### config.mk
export PLATFORM = asap7
export DESIGN_NAME = gs_sequencer
export DESIGN_NICKNAME = d
export VERILOG_FILES = /design/src/rtl/gs_pkg.sv /design/src/rtl/gs_sequencer.sv
export SDC_FILE = /design/constraint.sdc
export NUM_CORES = 1
export LEC_CHECK = 0
export BUFFER_PORTS_ARGS = -buffer_cell BUFx2_ASAP7_75t_R
export CAP_MARGIN = 20
export CELL_PAD_IN_SITES_DETAIL_PLACEMENT = 0
export CELL_PAD_IN_SITES_GLOBAL_PLACEMENT = 1
export CORE_ASPECT_RATIO = 0.5
export CORE_MARGIN = 1
export CORE_UTILIZATION = 45
export CORNER = TC
export CTS_BUF_LIST = BUFx16f_ASAP7_75t_R
export DETAILED_ROUTE_END_ITERATION = 10
export HOLD_SLACK_MARGIN = 3.0
export PLACE_DENSITY = 0.88
export RECOVER_POWER = 50
export SYNTH_ARGS = -nofsm -noshare
export SYNTH_HDL_FRONTEND = slang
export SYNTH_SLANG_ARGS = --single-unit
### constraint.sdc
# times in ps, capacitances in fF
create_clock -name clk -period 315 [get_ports clk]
set_clock_uncertainty 10 [all_clocks]
set_input_delay 15.75 -clock clk [delete_from_list [all_inputs] [get_ports clk]]
set_output_delay 15.75 -clock clk [all_outputs]
set_load 0.5 [all_outputs]
### src/rtl/gs_pkg.sv
// gs_pkg: shared types and constants for the grayscale-stage frame sequencer.
//   gs_state_e          - sequencer states
//   GS_BYTES_PER_PIXEL  - source bytes per pixel (R,G,B)
//   GS_TIMEOUT          - default watchdog limit in cycles
package gs_pkg;

  typedef enum logic [2:0] {
    S_IDLE,
    S_RUN,
    S_DRAIN,
    S_DONE,
    S_ERROR
  } gs_state_e;

  localparam int unsigned GS_BYTES_PER_PIXEL = 3;
  localparam int unsigned GS_TIMEOUT         = 64;

endpackage

### src/rtl/gs_sequencer.sv
// gs_sequencer: frame-level controller for the grayscale stage.
// On start it streams 3*N*M source bytes into the grayscaler, writes each
// returned grayscale byte to the destination memory at its pixel index and
// reports done / err to the top-level controller.
//
// Ports:
//   clk, rst_n              clock, asynchronous active-low reset
//   start, abort            frame request (IDLE only) / forced return to IDLE
//   busy, done, err         status: RUN|DRAIN, one-cycle completion, sticky error
//   src_rd_en, src_addr     source byte read (data reaches the grayscaler next cycle)
//   gs_enable               grayscaler enable
//   gs_pause                grayscaler stall request (blocks reads)
//   gs_valid, gs_data       one grayscale result per pixel
//   gs_done                 grayscaler end-of-frame status
//   dst_wr_en, dst_addr,
//   dst_data                registered destination write (one cycle after gs_valid)
module gs_sequencer
  import gs_pkg::*;
#(
  parameter int unsigned N       = 2,
  parameter int unsigned M       = 2,
  parameter int unsigned AW      = 8,
  parameter int unsigned TIMEOUT = GS_TIMEOUT
) (
  input  logic          clk,
  input  logic          rst_n,
  input  logic          start,
  input  logic          abort,
  output logic          busy,
  output logic          done,
  output logic          err,
  output logic          src_rd_en,
  output logic [AW-1:0] src_addr,
  output logic          gs_enable,
  input  logic          gs_pause,
  input  logic          gs_valid,
  input  logic [7:0]    gs_data,
  input  logic          gs_done,
  output logic          dst_wr_en,
  output logic [AW-1:0] dst_addr,
  output logic [7:0]    dst_data
);

  localparam int unsigned NPIX   = N * M;
  localparam int unsigned NBYTES = GS_BYTES_PER_PIXEL * NPIX;
  localparam int unsigned WDW    = $clog2(TIMEOUT + 1);

  localparam logic [AW-1:0]  LAST_RD  = AW'(NBYTES - 1);
  localparam logic [AW-1:0]  NPIX_A   = AW'(NPIX);
  localparam logic [AW-1:0]  NPIX_M1  = AW'(NPIX - 1);
  localparam logic [WDW-1:0] WDOG_MAX = WDW'(TIMEOUT);
  localparam logic [WDW-1:0] WDOG_ONE = WDW'(1);

  gs_state_e      state_q, state_d;
  logic [AW-1:0]  rd_cnt_q, rd_cnt_d;
  logic [AW-1:0]  wr_cnt_q, wr_cnt_d;
  logic [WDW-1:0] wdog_q, wdog_d;
  logic           err_q, err_d;
  logic           seen_q, seen_d;     // gs_done observed during this frame
  logic           dst_wr_en_q, dst_wr_en_d;
  logic [AW-1:0]  dst_addr_q, dst_addr_d;
  logic [7:0]     dst_data_q, dst_data_d;

  logic           seen_now;
  logic           drain_end;
  logic           fault;

  always_comb begin
    // NOTE: every signal written in this block is given a default first, so no
    // path can leave one unassigned and infer a latch.
    state_d     = state_q;
    rd_cnt_d    = rd_cnt_q;
    wr_cnt_d    = wr_cnt_q;
    wdog_d      = wdog_q;
    err_d       = err_q;
    seen_d      = seen_q;
    dst_wr_en_d = 1'b0;
    dst_addr_d  = dst_addr_q;
    dst_data_d  = dst_data_q;
    busy        = 1'b0;
    gs_enable   = 1'b0;
    done        = 1'b0;
    seen_now    = seen_q || gs_done;
    drain_end   = (state_q == S_DRAIN) && (wr_cnt_q == NPIX_A);
    fault       = 1'b0;

    case (state_q)
      S_RUN, S_DRAIN: begin
        busy      = 1'b1;
        gs_enable = 1'b1;
      end
      S_DONE:  done = 1'b1;
      default: ;
    endcase

    // RUN is left on the final read, so being in RUN means a read is still owed.
    src_rd_en = (state_q == S_RUN) && !gs_pause && !abort;

    if (abort) begin
      state_d  = S_IDLE;
      rd_cnt_d = '0;
      wr_cnt_d = '0;
      wdog_d   = '0;
      seen_d   = 1'b0;
    end else begin
      case (state_q)
        S_IDLE: begin
          if (start) begin
            state_d  = S_RUN;
            rd_cnt_d = '0;
            wr_cnt_d = '0;
            wdog_d   = WDOG_ONE;
            err_d    = 1'b0;
            seen_d   = 1'b0;
          end
        end

        S_RUN, S_DRAIN: begin
          // Watchdog holds the number of cycles elapsed since the last
          // gs_valid (or the start pulse); ERROR is entered when it hits TIMEOUT.
          wdog_d = gs_valid ? WDOG_ONE : wdog_q + 1'b1;
          if (gs_done) seen_d = 1'b1;

          fault = (!gs_valid && (wdog_d == WDOG_MAX))
               || (gs_valid && (wr_cnt_q == NPIX_A))
               || (gs_done && (wr_cnt_q < NPIX_M1))
               || (drain_end && !seen_now);

          if (fault) begin
            state_d = S_ERROR;
            err_d   = 1'b1;
          end else begin
            if (gs_valid) begin
              dst_wr_en_d = 1'b1;
              dst_addr_d  = wr_cnt_q;
              dst_data_d  = gs_data;
              wr_cnt_d    = wr_cnt_q + 1'b1;
            end
            // The last address is never incremented past, so rd_cnt cannot wrap.
            if (src_rd_en) begin
              if (rd_cnt_q == LAST_RD) state_d  = S_DRAIN;
              else                     rd_cnt_d = rd_cnt_q + 1'b1;
            end
            if (drain_end) state_d = S_DONE;
          end
        end

        S_DONE, S_ERROR: state_d = S_IDLE;
        default:         state_d = S_IDLE;
      endcase
    end
  end

  always_ff @(posedge clk or negedge rst_n) begin
    if (!rst_n) begin
      state_q     <= S_IDLE;
      rd_cnt_q    <= '0;
      wr_cnt_q    <= '0;
      wdog_q      <= '0;
      err_q       <= 1'b0;
      seen_q      <= 1'b0;
      dst_wr_en_q <= 1'b0;
      dst_addr_q  <= '0;
      dst_data_q  <= '0;
    end else begin
      // NOTE: non-blocking assignments make every flop sample pre-edge values,
      // independent of statement order.
      state_q     <= state_d;
      rd_cnt_q    <= rd_cnt_d;
      wr_cnt_q    <= wr_cnt_d;
      wdog_q      <= wdog_d;
      err_q       <= err_d;
      seen_q      <= seen_d;
      dst_wr_en_q <= dst_wr_en_d;
      dst_addr_q  <= dst_addr_d;
      dst_data_q  <= dst_data_d;
    end
  end

  assign err       = err_q;
  assign src_addr  = rd_cnt_q;
  assign dst_wr_en = dst_wr_en_q;
  assign dst_addr  = dst_addr_q;
  assign dst_data  = dst_data_q;

endmodule

==> implementation parameters, run 1 <==
Parameter                              Value

STA
  Setup-violating endpoint count in the final report    0
  Worst hold margin    -7.24 ps
  Transition time at the pin with the least slew margin    221 ps
  Max-slew headroom at the worst pin    31.0%
  Sum Neg Setup Slack    0 ps
  Max Slew Vio Count    0
  Max Fclk    3250 MHz
  Part of the cycle the worst path needs    97.5%
  Time the final worst path needs with I/O delays and setup    307 ps
  RSZ-0062 raised after global routing    no
  Hold violation total from the final report    7

Pwr
  Ratio of total power to cell area    15,900 nW/um2
  Total leakage power    37.0 nW
  Highest ir drop seen on vdd    0.00609 V

Place
  GP Congestion    0.564
  Number of port buffers    44
  HPWL reported at the end of detailed placement    533 um

Floorplan
  Number of top-level pins    45
  Width of the die    14.8 um
  Core footprint    79.5 um2
  Die ar.    125 um2
  Height of the die    8.41 um
  FP Rows    23
  Initial core utilization    46.6%

Global route
  Vias in the first global route    2,597
  Global-route wire length before repair    1170 um
  Overall global routing resource usage    7.17%
  Pin count of the biggest net entering global routing    46
  Total grt overflow    0

Final layout
  Number of antenna diodes    0
  Proportion of layout cells with a drive suffix above 1    36.9%
  Multi-input gate area in the final layout    16.6 um2
  Area growth from synthesis to final layout    27.0%
  Final-layout fill cell count    405
  Commonest non-fill, non-tap cells in the layout    54 x BUFx2_ASAP7_75t_R, 47 x INVx1_ASAP7_75t_R, 45 x DFFASRHQNx1_ASAP7_75t_R, 45 x TIEHIx1_ASAP7_75t_R, 27 x AO21x1_ASAP7_75t_R
  Storage element area    17.1 um2
  Layout Utilization    59.1%
  Most frequent standard cell in the layout excluding fill and tap cells    BUFx2_ASAP7_75t_R
  Final Net Count    402

Route
  WL final    721 um
  Wire per inst    1.66 um
  1st-iter DRT viols    87
  Number of optimization iterations in the first detailed-route pass    3
  DR DRC count    0
  Routed via count divided by cell count    6.44
  Total vias in the final route    2,795
  Remaining antenna violation count after routing    0

Synth
  Share of the synthesized area in compound gates (AO/OA/AOI/OAI)    18.7%
  Post-synthesis simple-gate area fraction    23.4%
  Flops & latches, synth    45
  Post-Synthesis Mean Instance Area    0.137 um2
  Post-synthesis sequential area ratio    46.1%
  Async set-or-reset flop fraction in the synthesized netlist    100%
  Most frequently used flop master after synthesis    DFFASRHQNx1_ASAP7_75t_R
  Xor-xnor portion of the synthesized cell area    2.32%
  Netlist area before placement    37.0 um2
  Adder-cell share of the synthesized area    0%
  Gate Count Post-Synth    271
  Dominant combinational cell family by area after synthesis    simple AND/OR/NAND/NOR gates
  Synth cell types    34
  Ys Warns    1

Status
  Failing checks    negative hold slack
  Outcome    complete, but fails checks

Clock tree
  TritonCTS clock tree    built
  Clock slew seen by the registers of the worst setup and hold paths    13 ps
  Cts bufs inserted    5
  H-tree depth    2
  Cell at the root of the clock tree    BUFx16f_ASAP7_75t_R
  Clock latency at the later pin of the worst-skew pair    42 ps
  TritonCTS sink count    45
  Max clock buf depth    2

Setup path
  Data required time of the worst path    330 ps
  Launching point of the worst reg2reg path    wr_cnt_q[2]
  Count of cells along the worst register-to-register path    6
  Endpoint of the worst-slack reg-to-reg timing path    src_addr[3]
  Worst path arrival time    323 ps
  Setup Crit Path Kind    flop to flop
  Critical-path maximum fanout    8
  Endpoint type of the worst setup path    flop
  Setup slack of the worst register-to-register path    8 ps
  Critical path startpoint category    flop

Hold path
  Path class of the lowest-slack min-delay path    primary input to asynchronous set/reset pin

Flow run
  Number of max-cap violations    0
cell usage after synthesis (2+ instances only):
cell type / number / area (um2)
AND3x1_ASAP7_75t_R: 10 / 0.875
NOR2x1_ASAP7_75t_R: 9 / 0.787
AND2x2_ASAP7_75t_R: 17 / 1.49
AO21x1_ASAP7_75t_R: 28 / 2.45
OA211x2_ASAP7_75t_R: 3 / 0.350
AOI21x1_ASAP7_75t_R: 6 / 0.700
OAI22x1_ASAP7_75t_R: 3 / 0.437
DFFASRHQNx1_ASAP7_75t_R: 45 / 17.1
INVx1_ASAP7_75t_R: 47 / 2.06
NAND2x1_ASAP7_75t_R: 15 / 1.31
AND4x2_ASAP7_75t_R: 2 / 0.233
BUFx3_ASAP7_75t_R: 3 / 0.262
AND4x1_ASAP7_75t_R: 5 / 0.510
OR2x2_ASAP7_75t_R: 7 / 0.612
OAI21x1_ASAP7_75t_R: 5 / 0.583
BUFx2_ASAP7_75t_R: 5 / 0.365
XNOR2x1_ASAP7_75t_R: 3 / 0.525
AO21x2_ASAP7_75t_R: 3 / 0.306
OR4x1_ASAP7_75t_R: 5 / 0.510
OR5x1_ASAP7_75t_R: 2 / 0.233
AO32x1_ASAP7_75t_R: 3 / 0.350
OA21x2_ASAP7_75t_R: 17 / 1.74
AND5x1_ASAP7_75t_R: 6 / 0.700
OR3x1_ASAP7_75t_R: 8 / 0.700
BUFx6f_ASAP7_75t_R: 5 / 0.729
worst max-delay path, cell delays in order (launching register included):
cell	delay, ps
DFFASRHQNx1_ASAP7_75t_R	67
OA211x2_ASAP7_75t_R	48
OR3x1_ASAP7_75t_R	34
AOI21x1_ASAP7_75t_R	37
AND4x2_ASAP7_75t_R	49
XNOR2x1_ASAP7_75t_R	22
AND2x2_ASAP7_75t_R	23
sequential cells by signal (all words and copies together) (netlist names):
signal     flops
dst_addr       8
dst_data       8
dst_wr_en      1
err            1
seen_q         1
src_addr       8
state_q        3
wdog_q         7
wr_cnt_q       8
worst max path at each step:
stage                      startpoint     endpoint  slack [ps]  cells after the start
final                     wr_cnt_q[2]  src_addr[3]           8                      6
after global routing       state_q[1]  src_addr[3]         0.9                      7
after CTS                 wr_cnt_q[2]  src_addr[7]         0.4                      6
after detailed placement  wr_cnt_q[2]  src_addr[7]           2                      6
after global placement    wr_cnt_q[2]  src_addr[7]           8                      6
after floorplan             wdog_q[1]  src_addr[7]          13                      7
cell families (layout without fill, tap and decap cells):
group | count (synthesis) | in the layout
compound gates | 68 | 68
xor+xnor | 5 | 5
buf+inv | 61 | 134
flops | 45 | 45
other cells | 1 | 45
simple gates | 91 | 91
power breakdown:
part | total [mW] | internal, mW | switching (mW)
combinational | 0.341 | 0.179 | 0.162
clock | 0.182 | 0.113 | 0.0690
sequential | 0.222 | 0.197 | 0.0250
layer usage:
layer | global-route usage [%] | wire length, um | share of wire, % | vias up
M7 | 0 | 0 | 0 | -
M5 | 1.87 | 23 | 3.2 | 0
M1 | - | - | - | 1084
M4 | 2.82 | 71 | 9.8 | 26
M3 | 13.7 | 335 | 46 | 172
M6 | 0 | 0 | 0 | 0
M2 | 16.7 | 291 | 40 | 1513
area by class of cell:
type | instances | share of cell area, %
flip-flops and latches | 45 | 36.3
multi-input cells | 164 | 35.3
repair buffers | 78 | 13.0
inverters | 48 | 4.53
tie cells | 45 | 4.19
clock buffers | 5 | 3.41
well taps | 46 | 2.85
clock inverters | 3 | 0.465
what timing repair did:
item,in CTS,in global routing
hold buffers,9,1
resized for setup,0,3
hold endpoints to repair,10,1
setup buffers,0,3
endpoints found under the setup margin,0,4
metrics by stage:
step | area, um2 | cells | power [mW] | worst slack (ps)
finish | 47.0 | 434 | 0.745 | 7.75
detailed placement | 44.0 | 413 | 0.558 | 2.13
CTS | 46.5 | 430 | 0.743 | 0.361
floorplan | 38.9 | 315 | 0.481 | 13.3
global route | 47.0 | 434 | 0.771 | 0.880
global placement | 44.0 | 413 | 0.553 | 7.70
(Power assumes the default switching activity.)
==> run 2: changes to the inputs <==
- BUFFER_PORTS_ARGS: -buffer_cell BUFx2_ASAP7_75t_R -> -buffer_cell BUFx4_ASAP7_75t_R
==> implementation parameters, run 2 (synthesis results as in run 1) <==
Parameter                              Value

Clock tree
  TritonCTS sink count    45 (unchanged)
  Cts bufs inserted    5 (unchanged)
  TritonCTS clock tree    built
  Cell at the root of the clock tree    BUFx16f_ASAP7_75t_R
  H-tree depth    2 (unchanged)
  Clock slew seen by the registers of the worst setup and hold paths    11 ps (about the same)
  Clock latency at the later pin of the worst-skew pair    41 ps (about the same)
  Max clock buf depth    2 (unchanged)

Floorplan
  FP Rows    23 (unchanged)
  Core footprint    79.5 um2 (unchanged)
  Initial core utilization    46.6% (unchanged)
  Number of top-level pins    45 (unchanged)
  Height of the die    8.41 um (unchanged)
  Die ar.    125 um2 (unchanged)
  Width of the die    14.8 um (unchanged)

Setup path
  CP max stage delay    59 ps (-8 ps)
  Critical path startpoint category    flop
  Endpoint of the worst-slack reg-to-reg timing path    src_addr[3]
  Cell Chain, Critical Path    BUFx6f > OA211x2 > OR3x1 > AOI21x1 > AND4x2 > XNOR2x1 > AND2x2
  Slowest stage cell on the critical path    DFFASRHQNx1_ASAP7_75t_R
  Worst path arrival time    322 ps (about the same)
  Setup slack of the worst register-to-register path    7 ps (about the same)
  Critical-path maximum fanout    8 (unchanged)
  Data required time of the worst path    329 ps (about the same)
  Endpoint type of the worst setup path    flop
  Count of cells along the worst register-to-register path    7 (+1)
  Launching point of the worst reg2reg path    wr_cnt_q[0]
  Setup Crit Path Kind    flop to flop

Place
  Placed cell count    414 (+0.24%)
  GP Congestion    0.570 (+1.1%)
  Instance area after placement    45.4 um2 (+3.2%)
  HPWL reported at the end of detailed placement    532 um (about the same)
  Worst setup slack before clock tree synthesis    5.04 ps (+2.91 ps)
  Number of port buffers    44 (unchanged)

Hold path
  Worst Hold Endpoint    dst_data[2]
  Path class of the lowest-slack min-delay path    primary input to flop
  Worst min-delay path startpoint    gs_data[2]
  Hold-critical path depth    3

Route
  M4 routed wirelength    68 um (-4.2%)
  Routed M2 length    292 um (+0.34%)
  Total vias in the final route    2,757 (-1.4%)
  WL final    704 um (-2.4%)
  Routed wl M3    318 um (-5.1%)
  DR DRC count    0 (unchanged)
  Remaining antenna violation count after routing    0 (unchanged)
  1st-iter DRT viols    39 (-55%)
  Routed via count divided by cell count    6.25 (-2.9%)
  Number of optimization iterations in the first detailed-route pass    4 (+1)
  Wire per inst    1.60 um (-3.9%)

Status
  Outcome    completed

Global route
  Total grt overflow    0 (unchanged)
  Vias in the first global route    2,644 (+1.8%)
  Pin count of the biggest net entering global routing    41 (-11%)
  Overall global routing resource usage    7.39% (+0.23 points)
  Global-route wire length before repair    1200 um (+3.0%)

Final layout
  Proportion of layout cells with a drive suffix above 1    38.2% (+1.4 points)
  Layout Utilization    61.5% (+2.4 points)
  Area growth from synthesis to final layout    32.2%
  Fin area    48.9 um2 (+4.0%)
  Most frequent standard cell in the layout excluding fill and tap cells    INVx1_ASAP7_75t_R
  Number of antenna diodes    0 (unchanged)
  Filler-free cell count of the finished design    441 (+1.6%)
  Commonest non-fill, non-tap cells in the layout    47 x INVx1_ASAP7_75t_R, 45 x DFFASRHQNx1_ASAP7_75t_R, 45 x TIEHIx1_ASAP7_75t_R
  Final Net Count    409 (+1.7%)
  Final-layout fill cell count    454 (+12%)

Flow run
  Number of max-cap violations    0 (unchanged)

Pwr
  Highest ir drop seen on vdd    0.00653 V (+7.2%)
  Cell internal power dissipation    0.524 mW (+7.1%)
  Total leakage power    40.7 nW (+10%)
  Final Power    0.781 mW (+4.8%)
  Combinational cell fraction of total power    48.3% (+2.6 points)
  Fraction of power consumed by sequential logic    28.4% (-1.4 points)
  Ratio of total power to cell area    16,000 nW/um2 (+0.73%)
  Switching share of power    32.9% (-1.4 points)
  Clock network power share    23.3% (-1.1 points)
  Total net switching power    0.257 mW (+0.45%)

STA
  Setup-violating endpoint count in the final report    0 (unchanged)
  Max Fclk    3240 MHz (-0.40%)
  Part of the cycle the worst path needs    97.9% (+0.39 points)
  Max Slew Vio Count    0 (unchanged)
  Sum Neg Setup Slack    0 ps (unchanged)
  Setup slack of the critical path after layout    6.51 ps (-1.24 ps)
  Transition time at the pin with the least slew margin    186 ps (-34.7 ps)
  Hold violation total from the final report    0 (-7)
  Worst hold margin    11.6 ps (+18.9 ps)
  Time the final worst path needs with I/O delays and setup    308 ps (+1.24 ps)
  Max-slew headroom at the worst pin    41.8% (+11 points)
  RSZ-0062 raised after global routing    no
==> run 2: changes by cell type in the layout (fill, tap and decap cells not counted), sizes merged <==
cell,change
BUF,+7
==> run 2: layout make-up <==
type | count | area (um2) | share of cell area [%]
Inverter | 48 | 2.13 | 4.35
Tie cell | 45 | 1.97 | 4.03
Clock buffer | 5 | 1.60 | 3.28
Timing Repair Buffer | 85 | 7.99 | 16.3
Tap cell | 46 | 1.34 | 2.74
Sequential cell | 45 | 17.1 | 34.9
Multi-Input combinational cell | 164 | 16.6 | 33.9
Clock inverter | 3 | 0.219 | 0.447
==> run 2: power by group through the flow <==
stage	clock (mW)	combinational [mW]	sequential (mW)
after floorplan	0	0.259	0.222
after global placement	0	0.359	0.224
after detailed placement	0	0.364	0.225
after CTS	0.184	0.367	0.222
after global routing	0.189	0.397	0.224
final	0.182	0.378	0.222
==> run 2: routing by layer <==
| metal | up-vias | track usage [%] | share of wire, % |
|---|---|---|---|
| M7 | - | 0 | 0 |
| M6 | 0 | 0 | 0 |
| M5 | 2 | 2.36 | 3.4 |
| M4 | 29 | 2.42 | 9.7 |
| M3 | 170 | 13.8 | 45 |
| M2 | 1458 | 17.7 | 41 |
| M1 | 1098 | - | - |
==> run 2: worst max-delay path, delay by kind of cell (launching register included) <==
family                 cells  cell delay, ps
AO/OA/AOI/OAI              2              70
XOR/XNOR                   1              22
buffers and inverters      1              24
flip-flops                 1              59
AND/OR/NAND/NOR            3             106
==> run 2: worst max path at each step <==
stage | slack, ps | depth (start not counted) | startpoint | to
floorplan | 13 | 7 | wdog_q[1] | src_addr[7]
global placement | 8 | 6 | wr_cnt_q[2] | src_addr[7]
detailed placement | 5 | 6 | wr_cnt_q[2] | src_addr[7]
CTS | 2 | 6 | wr_cnt_q[2] | src_addr[7]
global route | 0.1 | 8 | state_q[0] | src_addr[7]
finish | 7 | 7 | wr_cnt_q[0] | src_addr[3]
==> run 2: timing repair <==
| item | 4_1_cts | 5_1_grt |
|---|---|---|
| setup buffers | 0 | 7 |
| resized for setup | 0 | 3 |
| hold buffers | 12 | 0 |
| setup endpoints to repair | 0 | 4 |
| endpoints found under the hold margin | 54 | 0 |
==> run 3: changes to the inputs <==
- BUFFER_PORTS_ARGS: -buffer_cell BUFx4_ASAP7_75t_R -> -buffer_cell BUFx2_ASAP7_75t_R
- SETUP_SLACK_MARGIN: not set -> 20.0
==> implementation parameters, run 3 (synthesis results as in run 1) <==
Parameter                              Value

Clock tree
  H-tree depth    2 (unchanged)
  Max clock buf depth    2 (unchanged)
  TritonCTS sink count    45 (unchanged)
  Cell at the root of the clock tree    BUFx16f_ASAP7_75t_R
  Cts bufs inserted    5 (unchanged)
  TritonCTS clock tree    built
  Clock latency at the later pin of the worst-skew pair    41 ps (about the same)
  Clock slew seen by the registers of the worst setup and hold paths    13 ps (+2 ps)

Place
  HPWL reported at the end of detailed placement    553 um (+3.8%)
  GP Congestion    0.560 (-1.8%)
  Number of port buffers    44 (unchanged)
  Instance area after placement    44.0 um2 (-3.1%)
  Placed cell count    413 (-0.24%)

Floorplan
  Width of the die    14.8 um (unchanged)
  Die ar.    125 um2 (unchanged)
  FP Rows    23 (unchanged)
  Height of the die    8.41 um (unchanged)
  Core footprint    79.5 um2 (unchanged)
  Initial core utilization    46.6% (unchanged)
  Number of top-level pins    45 (unchanged)

Route
  Wire per inst    1.70 um (+6.4%)
  WL final    759 um (+7.8%)
  Total vias in the final route    2,867 (+4.0%)
  Routed via count divided by cell count    6.41 (+2.6%)
  1st-iter DRT viols    60 (+54%)
  M4 routed wirelength    79 um (+16%)
  Remaining antenna violation count after routing    0 (unchanged)
  Routed wl M3    366 um (+15%)
  Routed M2 length    290 um (-0.68%)
  DR DRC count    0 (unchanged)
  Number of optimization iterations in the first detailed-route pass    3 (-1)

Final layout
  Filler-free cell count of the finished design    447 (+1.4%)
  Final Net Count    415 (+1.5%)
  Layout Utilization    61.2% (-0.37 points)
  Commonest non-fill, non-tap cells in the layout    53 x BUFx2_ASAP7_75t_R, 46 x INVx1_ASAP7_75t_R, 45 x DFFASRHQNx1_ASAP7_75t_R, 45 x TIEHIx1_ASAP7_75t_R, 34 x BUFx3_ASAP7_75t_R
  Fin area    48.6 um2 (-0.60%)
  Most frequent standard cell in the layout excluding fill and tap cells    BUFx2_ASAP7_75t_R
  Number of antenna diodes    0 (unchanged)
  Area growth from synthesis to final layout    31.4%
  Proportion of layout cells with a drive suffix above 1    39.7% (+1.4 points)

Setup path
  Endpoint type of the worst setup path    flop
  CP max stage delay    66 ps (+7 ps)
  Data required time of the worst path    339 ps (+10 ps)
  Most frequent cell on the critical path    AND3x4_ASAP7_75t_R
  Setup Crit Path Kind    flop to flop
  Worst path arrival time    326 ps (+4 ps)
  Launching point of the worst reg2reg path    wdog_q[4]
  Critical path startpoint category    flop
  Worst Setup SP    wdog_q[4]
  Cell Chain, Critical Path    OR5x2 > NOR2x2 > AND3x4 > AOI21x1 > AND3x4 > AND4x1 > AO21x2
  Slowest stage cell on the critical path    OR5x2_ASAP7_75t_R
  Critical-path maximum fanout    8 (unchanged)

STA
  Worst hold margin    -0.875 ps (-12.5 ps)
  Transition time at the pin with the least slew margin    206 ps (+19.9 ps)
  Part of the cycle the worst path needs    95.9% (-2.1 points)
  Hold violation total from the final report    3 (+3)
  Max Slew Vio Count    0 (unchanged)
  Max-slew headroom at the worst pin    35.6% (-6.2 points)
  Sum Neg Setup Slack    0 ps (unchanged)
  Time the final worst path needs with I/O delays and setup    302 ps (-6.50 ps)
  RSZ-0062 raised after global routing    yes
  Max Fclk    3310 MHz (+2.2%)
  Setup-violating endpoint count in the final report    0 (unchanged)

Pwr
  Switching share of power    34.1% (+1.2 points)
  Total net switching power    0.262 mW (+2.0%)
  Fraction of power consumed by sequential logic    28.9% (+0.5 points)
  Highest ir drop seen on vdd    0.00658 V (+0.85%)
  Cell internal power dissipation    0.506 mW (-3.3%)
  Total leakage power    40.6 nW (-0.14%)
  Ratio of total power to cell area    15,800 nW/um2 (-0.99%)
  Clock network power share    23.7% (+0.4 points)
  Combinational cell fraction of total power    47.4% (-0.9 points)

Global route
  Overall global routing resource usage    7.62% (+0.23 points)
  Total grt overflow    0 (unchanged)
  Vias in the first global route    2,708 (+2.4%)
  Global-route wire length before repair    1220 um (+1.9%)
  Pin count of the biggest net entering global routing    46 (+12%)

Flow run
  Number of max-cap violations    0 (unchanged)

Hold path
  Path class of the lowest-slack min-delay path    primary input to asynchronous set/reset pin

Status
  Outcome    complete, but fails checks
  Failing checks    negative hold slack
run 3: cell count changes in the layout (fill, tap and decap cells not counted), moves of 2 or more:
cell                delta
BUFx4_ASAP7_75t_R     -43
BUFx2_ASAP7_75t_R     +40
BUFx3_ASAP7_75t_R      +7
AND2x2_ASAP7_75t_R     -2
AND2x4_ASAP7_75t_R     +2
run 3: area by class of cell:
| class | instances | area (um2) |
|---|---|---|
| clock inverters | 3 | 0.204 |
| repair buffers | 91 | 7.54 |
| flip-flops and latches | 45 | 17.1 |
| well taps | 46 | 1.34 |
| fillers | 428 | 30.9 |
| tie cells | 45 | 1.97 |
| inverters | 48 | 2.17 |
| multi-input cells | 164 | 16.7 |
| clock buffers | 5 | 1.60 |
run 3: final timing paths:
| check | end | slack, ps | depth (start not counted) |
|---|---|---|---|
| max | src_addr[7] | 13 | 7 |
| min | src_addr[0] | -0.9 | 1 |
| max reg2reg | src_addr[7] | 13 | 7 |
| min reg2reg | wr_cnt_q[7] | 52 | 1 |
| max in group asynchronous | dst_data[5] | 247 | 1 |
| min in group clk | dst_data[0] | 3 | 3 |
run 3: layer usage:
| metal | global-route usage (%) | share of wire [%] | vias to the layer above |
|---|---|---|---|
| M1 | - | - | 1110 |
| M2 | 17.1 | 38 | 1573 |
| M3 | 15.3 | 48 | 157 |
| M4 | 2.73 | 10 | 27 |
| M5 | 2.18 | 3.0 | 0 |
| M6 | 0 | 0 | 0 |
| M7 | 0 | 0 | - |
run 3: per-stage QoR:
step / setup WS (ps) / hold slack [ps] / total power, mW
finish: 13.0 / -0.875 / 0.769
global route: 6.38 / 4.47 / 0.797
CTS: 9.34 / 3.07 / 0.748
detailed placement: 3.87 / 30.8 / 0.556
global placement: 8.16 / 30.4 / 0.551
floorplan: 15.2 / -15.4 / 0.481
run 3: worst max-delay path, delay by kind of cell, from the launching register on:
kind | cells | cell delay, ps
and+or+nand+nor | 5 | 173
DFF | 1 | 61
AOI/OAI and AO/OA | 2 | 48
run 3: power groups by stage:
| stage | registers [mW] | clock network (mW) | logic (mW) |
|---|---|---|---|
| floorplan | 0.222 | 0 | 0.260 |
| global placement | 0.224 | 0 | 0.327 |
| detailed placement | 0.225 | 0 | 0.331 |
| CTS | 0.223 | 0.183 | 0.342 |
| global route | 0.224 | 0.188 | 0.384 |
| finish | 0.222 | 0.182 | 0.365 |
run 3: what timing repair did:
action                                  in CTS  in global routing
endpoints found under the setup margin      14                 26
gates cloned                                 0                  1
setup buffers                                6                 10
hold buffers                                 9                  0
hold endpoints to repair                    10                  0
pin swaps                                   11                 12
resized for setup                            4                  8
